### config.mk
export PLATFORM = ihp-sg13g2
export DESIGN_NAME = sseg_scan_ctrl
export DESIGN_NICKNAME = d
export VERILOG_FILES = /design/src/rtl/sseg_scan_ctrl_pkg.sv /design/src/rtl/sseg_scan_ctrl_lz_mask.sv /design/src/rtl/sseg_scan_ctrl.sv
export SDC_FILE = /design/constraint.sdc
export NUM_CORES = 1
export LEC_CHECK = 0
export BUFFER_PORTS_ARGS = -buffer_cell sg13g2_buf_4
export CAP_MARGIN = 20
export CORE_UTILIZATION = 28
export DETAILED_ROUTE_END_ITERATION = 8
export SLEW_MARGIN = 20
export SYNTH_ARGS = -nofsm -noshare
export SYNTH_HDL_FRONTEND = slang
export SYNTH_HIERARCHICAL = 1
export SYNTH_SLANG_ARGS = --single-unit
### constraint.sdc
create_clock -name clk -period 2.8 [get_ports clk]
set_input_delay 0.28 -clock clk [delete_from_list [all_inputs] [get_ports clk]]
set_output_delay 0.28 -clock clk [all_outputs]
set_load 0.05 [all_outputs]
### src/rtl/sseg_scan_ctrl_pkg.sv
// Shared definitions for the seven-segment scan controller: digit count,
// FSM encoding and the all-off pin patterns.
package sseg_scan_ctrl_pkg;

   localparam int N_DIGITS_DEF = 4;

   typedef enum logic {
      ST_BLANK = 1'b0,
      ST_ON    = 1'b1
   } state_e;

   localparam logic [6:0] SEG_OFF = 7'b1111111;
   localparam logic [3:0] AN_OFF  = 4'b1111;

   function automatic logic [3:0] nib(input logic [15:0] v, input logic [1:0] i);
      return v[i*4 +: 4];
   endfunction

endpackage

### src/rtl/sseg_scan_ctrl_lz_mask.sv
// Leading-zero dark mask: digit k>0 goes dark when it and all nibbles above
// it are zero. Digit 0 always stays lit so a zero value still shows "0".
module lz_mask
   import sseg_scan_ctrl_pkg::*;
(
   input  logic [15:0]             value_i,
   input  logic                    lz_blank_i,
   output logic [N_DIGITS_DEF-1:0] dark_o
);

   logic z3, z2, z1;

   assign z3 = (value_i[15:12] == 4'h0);
   assign z2 = (value_i[11:8]  == 4'h0);
   assign z1 = (value_i[7:4]   == 4'h0);

   always_comb begin
      dark_o    = '0;
      dark_o[3] = lz_blank_i & z3;
      dark_o[2] = lz_blank_i & z3 & z2;
      dark_o[1] = lz_blank_i & z3 & z2 & z1;
   end

endmodule

### src/rtl/sseg_scan_ctrl.sv
// Four-digit common-anode scan controller: BLANK guard then ON dwell per
// digit, with frame-aligned commit of loaded values so a frame never tears.
module sseg_scan_ctrl
   import sseg_scan_ctrl_pkg::*;
#(
   parameter int N_DIGITS  = N_DIGITS_DEF,
   parameter int DWELL_CYC = 50000,
   parameter int BLANK_CYC = 500
) (
   input  logic        clk,
   input  logic        reset,
   input  logic        load,
   input  logic [15:0] value,
   input  logic [3:0]  dp_in,
   input  logic [3:0]  digit_en,
   input  logic        lz_blank,
   output logic        load_ack,
   output logic        busy,
   output logic [3:0]  bin_out,
   input  logic [6:0]  seg_in,
   output logic [6:0]  seg_out,
   output logic        dp_out,
   output logic [3:0]  an,
   output logic        frame_tick
);

   localparam int MAXC = (DWELL_CYC > BLANK_CYC) ? DWELL_CYC : BLANK_CYC;
   localparam int CW   = (MAXC > 1) ? $clog2(MAXC) : 1;

   state_e        state_q, state_d;
   logic [1:0]    idx_q, idx_d;
   logic [CW-1:0] cnt_q, cnt_d;
   logic [15:0]   disp_val_q, disp_val_d;
   logic [3:0]    disp_dp_q, disp_dp_d;
   logic [15:0]   pend_val_q, pend_val_d;
   logic [3:0]    pend_dp_q, pend_dp_d;
   logic          pend_valid_q, pend_valid_d;
   logic          frame_start, commit, dark;
   logic [3:0]    lz_dark;

   lz_mask u_lz_mask (
      .value_i    (disp_val_q),
      .lz_blank_i (lz_blank),
      .dark_o     (lz_dark)
   );

   always_comb begin
      state_d = state_q;
      idx_d   = idx_q;
      cnt_d   = cnt_q + 1'b1;
      case (state_q)
         ST_BLANK: begin
            if (cnt_q == CW'(BLANK_CYC - 1)) begin
               state_d = ST_ON;
               cnt_d   = '0;
            end
         end
         ST_ON: begin
            if (cnt_q == CW'(DWELL_CYC - 1)) begin
               state_d = ST_BLANK;
               cnt_d   = '0;
               idx_d   = (idx_q == 2'(N_DIGITS - 1)) ? 2'd0 : idx_q + 2'd1;
            end
         end
         default: begin
            state_d = ST_BLANK;
            cnt_d   = '0;
         end
      endcase
   end

   // Gated by reset so a reset landing on a frame start never acks a discarded load.
   assign frame_start = (state_q == ST_BLANK) && (idx_q == 2'd0) && (cnt_q == '0) && !reset;
   assign commit      = frame_start && pend_valid_q;

   always_comb begin
      pend_val_d   = load ? value : pend_val_q;
      pend_dp_d    = load ? dp_in : pend_dp_q;
      pend_valid_d = load | (pend_valid_q & ~commit);
      disp_val_d   = commit ? pend_val_q : disp_val_q;
      disp_dp_d    = commit ? pend_dp_q  : disp_dp_q;
   end

   assign dark       = ~digit_en[idx_q] | lz_dark[idx_q];
   assign bin_out    = nib(disp_val_q, idx_q);
   assign frame_tick = frame_start;
   assign load_ack   = commit;
   assign busy       = pend_valid_q;

   always_comb begin
      an      = AN_OFF;
      seg_out = SEG_OFF;
      dp_out  = 1'b1;
      if (state_q == ST_ON && !dark) begin
         an[idx_q] = 1'b0;
         seg_out   = seg_in;
         dp_out    = ~disp_dp_q[idx_q];
      end
   end

   always_ff @(posedge clk) begin
      if (reset) begin
         state_q      <= ST_BLANK;
         idx_q        <= '0;
         cnt_q        <= '0;
         disp_val_q   <= '0;
         disp_dp_q    <= '0;
         pend_val_q   <= '0;
         pend_dp_q    <= '0;
         pend_valid_q <= 1'b0;
      end else begin
         state_q      <= state_d;
         idx_q        <= idx_d;
         cnt_q        <= cnt_d;
         disp_val_q   <= disp_val_d;
         disp_dp_q    <= disp_dp_d;
         pend_val_q   <= pend_val_d;
         pend_dp_q    <= pend_dp_d;
         pend_valid_q <= pend_valid_d;
      end
   end

endmodule

## After elaboration in Yosys (flattened, before gate mapping)

Cells that the tools add are included.

- $lt $le $gt $ge: 2
- Equal/unequal tests: 3
- Bitwise operators: 11
- Muxes and demuxes: 18
- Reductions and logical operators: 14
- Add/sub/neg operators: 2
- Shifts and indexed selects: 1

Operator list:

| cell | number |
|---|---|
| $mux W16 | 2 |
| $pmux W16 S2 | 1 |
| $add A16 B1 Y16 const B | 1 |
| $eq A16 B16 Y1 const B | 1 |
| $eq A16 B9 Y1 const B | 1 |
| $logic_not A16 Y1 | 1 |
| $shiftx A16 B5 Y4 | 1 |
| $logic_not A4 Y1 | 3 |
| $mux W1 | 7 |
| $mux W7 | 1 |
| $bmux W1 S2 | 3 |
| $logic_and A1 B1 Y1 | 6 |
| $and A1 B1 Y1 | 4 |
| $mux W4 | 1 |
| $not A1 Y1 | 4 |
| $not A4 Y4 | 1 |
| $lt A2 B3 Y1 const B | 1 |
| $add A2 B1 Y2 const B | 1 |
| $demux W1 S2 | 1 |
| $eq A2 B2 Y1 const B | 1 |
| $ge A2 B1 Y1 const B | 1 |
| $logic_not A1 Y1 | 2 |
| $logic_not A2 Y1 | 1 |
| $mux W2 | 1 |
| 3 further kinds | 4 |

- Input bits: 35
- Word-level logic and storage cells: 59
- Register bits: 60

## Depth between registers and ports, before layout

Gate-level depths: netlist of run 1.

- Depth after elaboration: 10
- Mapped depth: 7

## Modules after synthesis

Netlist of run 1, hierarchy kept.

Modules (own cells, without submodules):

| module | seq. area each (um^2) | cells an instance | instances | area an instance (um^2) |
|---|---|---|---|---|
| sseg_scan_ctrl | 2,939.3 | 328 | 1 | 5,695.4 |
| lz_mask | 0.0 | 8 | 1 | 88.9 |

## Worst setup path before layout of run 1

No wires, ideal clock.

- Kind: in2out
- Start point: input lz_blank
- End point: output an[0]
- Required time: 2,520 ps
- Data arrival time: 1,150 ps
- Slack: 1,370 ps
- Stages on the path: 7
- Cells stage by stage: nand2b_1 -> nor4_2 -> and3_1 -> nor2b_1 -> mux4_1 -> nand2_1 -> or3_1

- Word-level cells in the longest chain between the ends: 9

Ends and longest elaborated chain:

| what | RTL line | text |
|---|---|---|
| from (decl) | sseg_scan_ctrl.sv:16 | `input logic lz_blank,` |
| $and A1 B1 Y1 | sseg_scan_ctrl_lz_mask.sv:19 | `dark_o[3] = lz_blank_i & z3;` |
| via lz_dark[3] | sseg_scan_ctrl.sv:39 | `logic [3:0] lz_dark;` |
| $and A1 B1 Y1 | sseg_scan_ctrl_lz_mask.sv:20, sseg_scan_ctrl_lz_mask.sv:21 |  |
| $and A1 B1 Y1 | sseg_scan_ctrl_lz_mask.sv:21 | `dark_o[1] = lz_blank_i & z3 & z2 & z1;` |
| via lz_dark[1] | sseg_scan_ctrl.sv:39 |  |
| $bmux W1 S2 | sseg_scan_ctrl.sv:84 | `assign dark = ~digit_en[idx_q] \| lz_dark[idx_q];` |
| $mux W1 (not written as such) | sseg_scan_ctrl.sv:84 |  |
| $or A1 B1 Y1 | sseg_scan_ctrl.sv:84 |  |
| $logic_not A1 Y1 | sseg_scan_ctrl.sv:94 | `if (state_q == ST_ON && !dark) begin` |
| $logic_and A1 B1 Y1 | sseg_scan_ctrl.sv:94 |  |
| $mux W4 | sseg_scan_ctrl.sv:94 |  |
| to (decl) | sseg_scan_ctrl.sv:23 | `output logic [3:0] an,` |

The timed path passes the listed nets, and every way through them passes these cells. The select of a mux whose other input is x is not followed.

## Final worst setup path of run 1

- Start point: register disp_val_q[10]
- End point: output an[0]

- Word-level cells in the longest chain between the ends: 9

Ends and longest elaborated chain:

| what | RTL line | text |
|---|---|---|
| from (decl) | sseg_scan_ctrl.sv:33 | `logic [15:0] disp_val_q, disp_val_d;` |
| from (signal assigned) | sseg_scan_ctrl.sv:115 | `disp_val_q <= disp_val_d;` |
| $logic_not A4 Y1 | sseg_scan_ctrl_lz_mask.sv:14 | `assign z2 = (value_i[11:8] == 4'h0);` |
| $and A1 B1 Y1 (2 in a row) | sseg_scan_ctrl_lz_mask.sv:21 |  |
| via lz_dark[1] | sseg_scan_ctrl.sv:39 |  |
| $bmux W1 S2 | sseg_scan_ctrl.sv:84 |  |
| $mux W1 (not written as such) | sseg_scan_ctrl.sv:84 |  |
| $or A1 B1 Y1 | sseg_scan_ctrl.sv:84 |  |
| $logic_not A1 Y1 | sseg_scan_ctrl.sv:94 |  |
| $logic_and A1 B1 Y1 | sseg_scan_ctrl.sv:94 |  |
| $mux W4 | sseg_scan_ctrl.sv:94 |  |

The timed path passes the listed nets, and every way through them passes these cells. The select of a mux whose other input is x is not followed.

==> impl_results.md, run 1 <==
* Filler cell count at 1,239
* Share of cells above drive strength 1 at 16.1%
* Final WL at 11.3 mm
* Die area at 31,900 um2
* Num ports at 54
* Reg clk slew, reported paths at 30 ps
* Headroom to the max-slew limit at 84.8%
* Worst r2r path cells at 7
* Vias in the first global route at 2,872
* # hold bufs at CTS at 0
* # Taps at 0
* Power Total at 2.50 mW
* Final worst clock skew at 5.31 ps
* R2R Path End: disp_val_q[14]
* Worst min path class: in -> reg
* Clock Tree Root: buf_8
* Metal4 Wirelength at 179 um
* Area of the mapped netlist at 5780 um2
* Antenna cells at 0
* Data required, critical path at 2520 ps
* PostCTS Resize Cnt at 0
* Clock tree from TritonCTS: built
* RSZ-0062 raised after global routing: no
* Synth Register Bits at 60
* Post-route cell area at 7720 um2
* Period utilisation layout at 67.0%
* Largest cells by area after synthesis: dfrbpq_1, a21oi_1, nand4_1
* FMAX at 533 MHz
* Max-fanout violation count at 1
* Worst reg-to-reg setup slack at 1220 ps
* GP Congestion at 0.492
* Top cells by count, synth: dfrbpq_1, a21oi_1, nand4_1
* Vias per std cell at 5.67
* Hold Fails Final Rpt at 0
* Pwr/cell area at 324 nW/um2
* Finish-stage setup viols at 0
* Highest metal used: Metal4
* Die height at 179 um
* First DRT Iteration DRCs at 83
* Total iterations of the first detailed-routing run at 4
* Max Slew Vio Count at 0
* CTS buffer count at 17
* Post-synth top area share at 50.8%
* Status: finished with violations
* Rows at 37
* Register area share after synthesis at 50.8%
* Min-Delay Startpoint: dp_in[3]
* # clock sinks at 60
* Synth warn at 4
* Core Area at 20,000 um2
* Antenna violations before repair at 0
* Critical Path Sink Type: primary output
* Avg WL per Cell at 23.8 um
* Leak Pwr at 818 nW
* Area Overhead vs Synth at 33.4%
* Port Buffers at 53
* Post-CTS Setup Bufs at 0
* Cell taking the most area after synthesis: dfrbpq_1
* Die X at 179 um
* Crit start category: flip-flop
* Failing checks: fanout limit
* Critical register-to-register path startpoint: state_q
* Arr. time, crit path at 1600 ps
* Max-cap viol count at 0
* H-tree levels at 4
* First-pass GRT wire length at 17.9 mm
* Placement-stage cell area at 6950 um2
* Primary FF master, synth: dfrbpq_1
* Via count at 2,683
* Post-synth cell types at 31
* Clock Path Buffers at 2
* Gate count of the mapped netlist at 336
* Clock latency on the worst-skew pair at 290 ps
* DRT Metal2 WL at 5.75 mm
* Pin count of the biggest net entering global routing at 17
* Initial Util at 28.9%
* Wire length on Metal3 at 5.35 mm
* GRT Resource Usage Total at 5.00%
* Syn Area/Cell at 17.2 um2
* Hold Crit Depth at 3
* Period minus WS final at 1880 ps
* DP HPWL at 8.94 mm
* CP Class: reg -> out
* Max VDD drop at 0.00619 V
* Final hold slack at 164 ps
* Grt total ovfl at 0
* Drt drc at 0
* Worst Max-Slew Pin Slew at 381 ps
* Most frequent cell after synthesis: dfrbpq_1
* Peak fanout along the critical path at 8
* Fin nets at 506
* Final TNS setup at 0 ps
* Antenna Violating Nets Remaining at 0
* Hold EP: pend_dp_q[3]
[how the worst max path moves through the flow]
| stage | start | end | slack, ps | cells after the start |
|---|---|---|---|---|
| 2_1_floorplan | lz_blank | an[0] | 1370 | 7 |
| 3_3_place_gp | lz_blank | an[0] | 1190 | 10 |
| 3_5_place_dp | lz_blank | seg_out[1] | 1130 | 10 |
| 4_1_cts | disp_val_q[11] | an[0] | 920 | 8 |
| 5_1_grt | disp_val_q[10] | seg_out[2] | 830 | 8 |
| 6_report | disp_val_q[10] | an[0] | 920 | 8 |
[power by group]
part	switching, mW	total, mW	internal [mW]
clock	0.312	1.17	0.856
sequential	0.0120	1.20	1.19
combinational	0.0739	0.131	0.0571
[sequential cells by signal (all words and copies together) (netlist names)]
signal,count
busy,1
cnt_q,16
disp_dp_q,4
disp_val_q,16
idx_q,2
pend_dp_q,4
pend_val_q,16
state_q,1
[cells by family (layout without fill, tap and decap cells)]
group | count (synthesis) | in the layout | synth area share, %
xor gates and xnor gates | 15 | 15 | 3.76
other | 2 | 61 | 0.251
AOI/OAI and AO/OA | 64 | 64 | 10.1
buffers and inverters | 35 | 113 | 5.36
DFF | 60 | 60 | 50.8
muxes | 8 | 8 | 4.58
and+or+nand+nor | 152 | 152 | 25.1
[layout make-up]
cell class | count | area [um2] | area share, %
clock inverter | 4 | 21.8 | 0.282
inverter | 5 | 27.2 | 0.353
multi-input combinational | 239 | 2520 | 32.7
tie | 61 | 443 | 5.74
sequential | 60 | 2940 | 38.1
clock buffer | 17 | 749 | 9.71
timing repair buffer | 87 | 1020 | 13.2
[worst max-delay path, stage by stage (launching register included)]
cell and delay [ps]:
dfrbpq_1 190, nor4_1 250, and3_1 180, nor2b_1 40
mux4_1 200, nand2_1 60, buf_1 150, or3_1 120
buf_4 130
[routing by layer]
layer / vias up / GRT usage [%]
Metal1: 1460 / -
Metal2: 1180 / 11.7
Metal3: 43 / 8.55
Metal4: 0 / 0
Metal5: - / 0
[cell usage in the layout (no fill, tap or decap), types with 2 or more instances in the layout]
| cell type | netlist | final |
|---|---|---|
| mux4_1 | 6 | 6 |
| or3_1 | 2 | 2 |
| nor4_2 | 4 | 4 |
| nor2_1 | 16 | 16 |
| nand3_1 | 6 | 6 |
| buf_1 | 19 | 34 |
| nor2b_1 | 5 | 5 |
| nand2_1 | 28 | 28 |
| xnor2_1 | 11 | 11 |
| buf_4 | 3 | 53 |
| dfrbpq_1 | 60 | 60 |
| mux2_1 | 2 | 2 |
| or2_1 | 8 | 8 |
| inv_1 | 5 | 9 |
| a21oi_1 | 41 | 41 |
| tiehi | 1 | 60 |
| nand2b_1 | 23 | 23 |
| nor4_1 | 10 | 10 |
| xor2_1 | 4 | 4 |
| and2_1 | 4 | 4 |
| o21ai_1 | 22 | 22 |
| buf_16 | 0 | 16 |
| nand4_1 | 30 | 30 |
| nor3_1 | 12 | 12 |
[through the flow]
step                      util, %  setup slack (ps)  cells
final                        38.6               925    473
after detailed placement     34.7              1130    452
after floorplan                 -              1370    395
after global placement       34.7              1190    452
after CTS                    38.6               920    473
after global routing         38.6               826    473
Note: power is estimated with default switching activity, not from simulation.
==> inputs of run 2 (changes only) <==
==> constraint.sdc (replaced) <==
create_clock -name clk -period 1.5 [get_ports clk]
set_input_delay 0.15 -clock clk [delete_from_list [all_inputs] [get_ports clk]]
set_output_delay 0.15 -clock clk [all_outputs]
set_load 0.05 [all_outputs]
==> impl_results.md, run 2 (synthesis gave the netlist of run 1 again) <==
* Die area at 31,900 um2 (unchanged)
* # hold bufs at CTS at 0 (unchanged)
* Hold Fails Final Rpt at 0 (unchanged)
* Max Slew Vio Count at 0 (unchanged)
* FMAX at 634 MHz
* Critical Path Sink Type: primary output (unchanged)
* Initial Util at 28.9% (unchanged)
* Metal4 usage at 0.0990% (was 0%)
* Num ports at 54 (unchanged)
* Port Buffers at 53 (unchanged)
* Die X at 179 um (unchanged)
* Headroom to the max-slew limit at 84.8% (about the same)
* Avg WL per Cell at 23.8 um (about the same)
* Max-cap viol count at 0 (unchanged)
* Placement-stage cell area at 6970 um2 (was 6950 um2)
* H-tree levels at 4 (unchanged)
* Most frequent cells in the layout: tiehi, dfrbpq_1, buf_4, a21oi_1, buf_1 (was dfrbpq_1, tiehi, buf_4, a21oi_1, buf_1)
* Via count at 2,734 (was 2,683)
* GRT Resource Usage Total at 5.08% (was 5.00%)
* Leak Pwr at 803 nW (was 818 nW)
* CTS buffer count at 17 (unchanged)
* Post-place setup slack at 63.7 ps (was 1130 ps)
* Arr. time, crit path at 1430 ps (was 1600 ps)
* Failing checks: fanout limit, setup timing (was fanout limit)
* Status: finished with violations (unchanged)
* Final hold slack at 19.2 ps (was 164 ps)
* Grt total ovfl at 0 (unchanged)
* Drt drc at 0 (unchanged)
* Data required, critical path at 1350 ps (was 2520 ps)
* Die height at 179 um (unchanged)
* RSZ-0062 raised after global routing: yes (was no)
* Antenna cells at 0 (unchanged)
* Core Area at 20,000 um2 (unchanged)
* Antenna Violating Nets Remaining at 0 (unchanged)
* Max-fanout violation count at 1 (unchanged)
* Final WL at 11.5 mm (was 11.3 mm)
* Max VDD drop at 0.0193 V (was 0.00619 V)
* Post-route cell area at 7950 um2 (was 7720 um2)
* Clock tree from TritonCTS: built (unchanged)
* Finish-stage setup viols at 8 (was 0)
* GP Congestion at 0.498 (was 0.492)
* Metal3 Resource Use GR at 8.66% (was 8.55%)
* Pin count of the biggest net entering global routing at 17 (unchanged)
* Period minus WS final at 1580 ps
* # clock sinks at 60 (unchanged)
* Placed cell count at 455 (was 452)
* Vias in the first global route at 2,953 (was 2,872)
* Antenna violations before repair at 0 (unchanged)
* Worst min path class: in -> reg (unchanged)
* First DRT Iteration DRCs at 105 (was 83)
* Final worst setup slack at -78.3 ps (was 925 ps)
* Area Overhead vs Synth at 37.4% (was 33.4%)
* CP Class: reg -> out (unchanged)
* Clock Tree Root: buf_8 (unchanged)
* Clock latency on the worst-skew pair at 300 ps (was 290 ps)
* Worst Max-Slew Pin Slew at 381 ps (about the same)
* Share of cells above drive strength 1 at 19.3% (was 16.1%)
* Metal2 global-route usage at 11.9% (was 11.7%)
* Regs by FF count: cnt_q x16, disp_val_q x16, pend_val_q x16 (unchanged)
* Final worst clock skew at 13.4 ps (was 5.31 ps)
* # Taps at 0 (unchanged)
* DP HPWL at 8.93 mm (was 8.94 mm)
* Period utilisation layout at 105%
* Non-Filler Instances at 482 (was 473)
* Rows at 37 (unchanged)
* Fin nets at 515 (was 506)
* Peak fanout along the critical path at 8 (unchanged)
* Crit start category: flip-flop (unchanged)
* End-of-flow core utilization at 39.7% (was 38.6%)
* Reg clk slew, reported paths at 30 ps (about the same)
* Clock Path Buffers at 2 (unchanged)
* GR peak layer: Metal2 (unchanged)
* Vias per std cell at 5.67 (about the same)
* Pwr/cell area at 590 nW/um2 (was 324 nW/um2)
* Total iterations of the first detailed-routing run at 4 (unchanged)
* First-pass GRT wire length at 18.3 mm (was 17.9 mm)
* Most common cell after layout, fill and taps aside: tiehi
[run 2: per-stage QoR]
| step | setup TNS (ps) | total power, mW |
|---|---|---|
| floorplan | 0 | 2.41 |
| global placement | 0 | 2.50 |
| detailed placement | 0 | 2.51 |
| CTS | -1150 | 4.71 |
| global route | -1630 | 4.82 |
| finish | -503 | 4.69 |
[run 2: final cells by class]
class,instances,area (um2)
multi-input cells,239,2560
repair buffers,96,1200
clock buffers,17,749
fillers,1244,12100
clock inverters,4,21.8
flip-flops and latches,60,2940
tie cells,61,443
inverters,5,27.2
[run 2: what timing repair did]
item                                    in CTS  in global routing
setup buffers                                5                  1
pin swaps                                    4                  7
endpoints found under the setup margin      11                 14
gates resized for setup                     19                  5
gates cloned                                 0                  0
[run 2: worst paths after layout]
path,from,depth (start not counted),to,slack [ps]
worst max-delay path,disp_val_q[15],9,an[0],-80
worst min-delay path,reset,2,cnt_q[13],20
worst max register to register,cnt_q[4],6,disp_val_q[9],110
worst min register to register,pend_val_q[2],2,disp_val_q[2],310
[run 2: metal layers]
layer,wire length (um),up-vias
Metal1,-,1470
Metal2,5920,1218
Metal3,5370,46
Metal4,182,0
Metal5,0,-
[run 2: power breakdown]
group          internal, mW  switching (mW)
Combinational         0.116           0.141
Clock                  1.60           0.589
Sequential             2.22          0.0245
[run 2: worst max-delay path, stage by stage (launching register included)]
cell and delay, ps:
dfrbpq_2 180, nand2b_1 90, nor4_2 130, and3_1 160, nor2b_2 40, mux4_1 200
nand2_2 50, buf_8 80, or3_1 100, buf_8 90
==> inputs of run 3 (changes only) <==
==> constraint.sdc (replaced) <==
create_clock -name clk -period 1.5 [get_ports clk]
set_input_delay 0.3 -clock clk [delete_from_list [all_inputs] [get_ports clk]]
set_output_delay 0.3 -clock clk [all_outputs]
set_load 0.05 [all_outputs]
==> impl_results.md, run 3 (synthesis gave the netlist of run 1 again) <==
* Status: finished with violations (unchanged)
* Failing checks: fanout limit, setup timing (unchanged)
* Clock Path Buffers at 2 (unchanged)
* CTS buffer count at 17 (unchanged)
* Post-place setup slack at -192 ps (was 63.7 ps)
* Critical path's largest stage delay at 210 ps (was 200 ps)
* Filler cell count at 1,252 (was 1,244)
* DP HPWL at 9.03 mm (was 8.93 mm)
* Clock Tree Root: buf_8 (unchanged)
* First DRT Iteration DRCs at 173 (was 105)
* # clock sinks at 60 (unchanged)
* Max Slew Vio Count at 0 (unchanged)
* Drt drc at 0 (unchanged)
* Final worst clock skew at 6.36 ps (was 13.4 ps)
* RSZ-0062 raised after global routing: yes (unchanged)
* Clock tree from TritonCTS: built (unchanged)
* Rows at 37 (unchanged)
* Avg WL per Cell at 23.3 um (was 23.8 um)
* Peak fanout along the critical path at 7 (was 8)
* Period utilisation layout at 119% (was 105%)
* Via count at 2,826 (was 2,734)
* CP Class: reg -> out (unchanged)
* Data required, critical path at 1200 ps (was 1350 ps)
* Max VDD drop at 0.0128 V (was 0.0193 V)
* Pin count of the biggest net entering global routing at 17 (unchanged)
* Antenna cells at 0 (unchanged)
* FMAX at 563 MHz (was 634 MHz)
* Final worst setup slack at -278 ps (was -78.3 ps)
* Die height at 179 um (unchanged)
* Slowest CP cell: mux4_1 (unchanged)
* GRT Resource Usage Total at 5.18% (was 5.08%)
* Share of cells above drive strength 1 at 21.2% (was 19.3%)
* Regs by FF count: cnt_q x16, disp_val_q x16, pend_val_q x16 (unchanged)
* Antenna Violating Nets Remaining at 0 (unchanged)
* Die X at 179 um (unchanged)
* First-pass GRT wire length at 18.4 mm (was 18.3 mm)
* Antenna violations before repair at 0 (unchanged)
* Vias in the first global route at 2,874 (was 2,953)
* Crit start category: flip-flop (unchanged)
* Clock latency on the worst-skew pair at 290 ps (was 300 ps)
* Core Area at 20,000 um2 (unchanged)
* Initial Util at 28.9% (unchanged)
* Final WL at 11.7 mm (was 11.5 mm)
* DRT Metal2 WL at 5.80 mm (was 5.92 mm)
* Most common cell after layout, fill and taps aside: tiehi (unchanged)
* Finish-stage setup viols at 10 (was 8)
* Area Overhead vs Synth at 41.3% (was 37.4%)
* Port Buffers at 53 (unchanged)
* Wire length on Metal3 at 5.55 mm (was 5.37 mm)
* Metal4 Wirelength at 320 um (was 182 um)
* Vias per std cell at 5.64 (was 5.67)
* Total iterations of the first detailed-routing run at 4 (unchanged)
* Seq. cell area at 2960 um2 (was 2940 um2)
* Worst min path class: in -> reg (unchanged)
* Period minus WS final at 1780 ps (was 1580 ps)
* Leak Pwr at 789 nW (was 803 nW)
* Headroom to the max-slew limit at 85.0% (was 84.8%)
* Hold Fails Final Rpt at 0 (unchanged)
* Max-cap viol count at 0 (unchanged)
* Pwr/cell area at 576 nW/um2 (was 590 nW/um2)
* # hold bufs at CTS at 0 (unchanged)
* Power Total at 4.70 mW (was 4.69 mW)
* # Taps at 0 (unchanged)
* Grt total ovfl at 0 (unchanged)
* Reg clk slew, reported paths at 30 ps (about the same)
* Crit-path most repeated cell: buf_8 (unchanged)
* H-tree levels at 4 (unchanged)
* Most frequent cells in the layout: tiehi, buf_1, dfrbpq_1, buf_4, a21oi_1 (was tiehi, dfrbpq_1, buf_4, a21oi_1, buf_1)
* Multi-input logic area at 2560 um2 (about the same)
* Fin nets at 534 (was 515)
* Crit-path cells: nand2b_1, nor4_2, and3_1, nor2b_2, mux4_1, nand2_2, buf_8, or2_1, buf_8 (was nand2b_1, nor4_2, and3_1, nor2b_2, mux4_1, nand2_2, buf_8, or3_1, buf_8)
* Critical Path Sink Type: primary output (unchanged)
* Num ports at 54 (unchanged)
* Worst Max-Slew Pin Slew at 377 ps (was 381 ps)
* Bufs and invs on worst path at 2 (unchanged)
* Arr. time, crit path at 1480 ps (was 1430 ps)
* Worst path top cell family by delay: simple AND/OR/NAND/NOR gates (unchanged)
* Max-fanout violation count at 1 (unchanged)
* GP Congestion at 0.497 (was 0.498)
* Die area at 31,900 um2 (unchanged)
==> run 3: report_power, final <==
| part | switching (mW) | internal, mW | total, mW |
|---|---|---|---|
| Clock | 0.589 | 1.60 | 2.19 |
| Combinational | 0.142 | 0.125 | 0.267 |
| Sequential | 0.0251 | 2.22 | 2.25 |
| Total | 0.756 | 3.95 | 4.70 |
==> run 3: final cells by class <==
type / instances / share of cell area [%]
inverter: 5 / 0.333
clock inverter: 4 / 0.266
timing repair buffer: 115 / 17.2
clock buffer: 17 / 9.17
multi-input combinational: 239 / 31.3
tie: 61 / 5.42
sequential: 60 / 36.3
==> run 3: path summary, 6_finish.rpt <==
| kind | depth (start not counted) | end | slack, ps | start |
|---|---|---|---|---|
| min | 2 | disp_dp_q[2] | 160 | reset |
| max | 9 | seg_out[3] | -280 | disp_val_q[15] |
| min reg2reg | 2 | disp_val_q[2] | 310 | disp_val_q[2] |
| max reg2reg | 7 | disp_val_q[1] | 130 | cnt_q[14] |
==> run 3: layer usage <==
metal / track usage (%) / share of wire, % / vias up
Metal5: 0 / 0 / -
Metal4: 0.127 / 2.7 / 0
Metal3: 8.76 / 48 / 59
Metal2: 12.2 / 50 / 1255
Metal1: - / - / 1512
==> run 3: repair_timing <==
action                     CTS  global route
gates resized for setup     17            20
setup buffers                3            11
setup endpoints to repair   17            27
pin swaps                    3             9
==> run 3: through the flow <==
step,setup TNS (ps),util (%),hold WS (ps),area [um2],std cells
3_5_place_dp,-1500,35.5,303,7110,466
4_1_cts,-2690,40.1,152,8030,490
5_1_grt,-4000,40.8,140,8170,501
2_1_floorplan,0,-,280,6210,395
3_3_place_gp,-1050,35.5,294,7110,466
6_report,-2490,40.8,161,8170,501
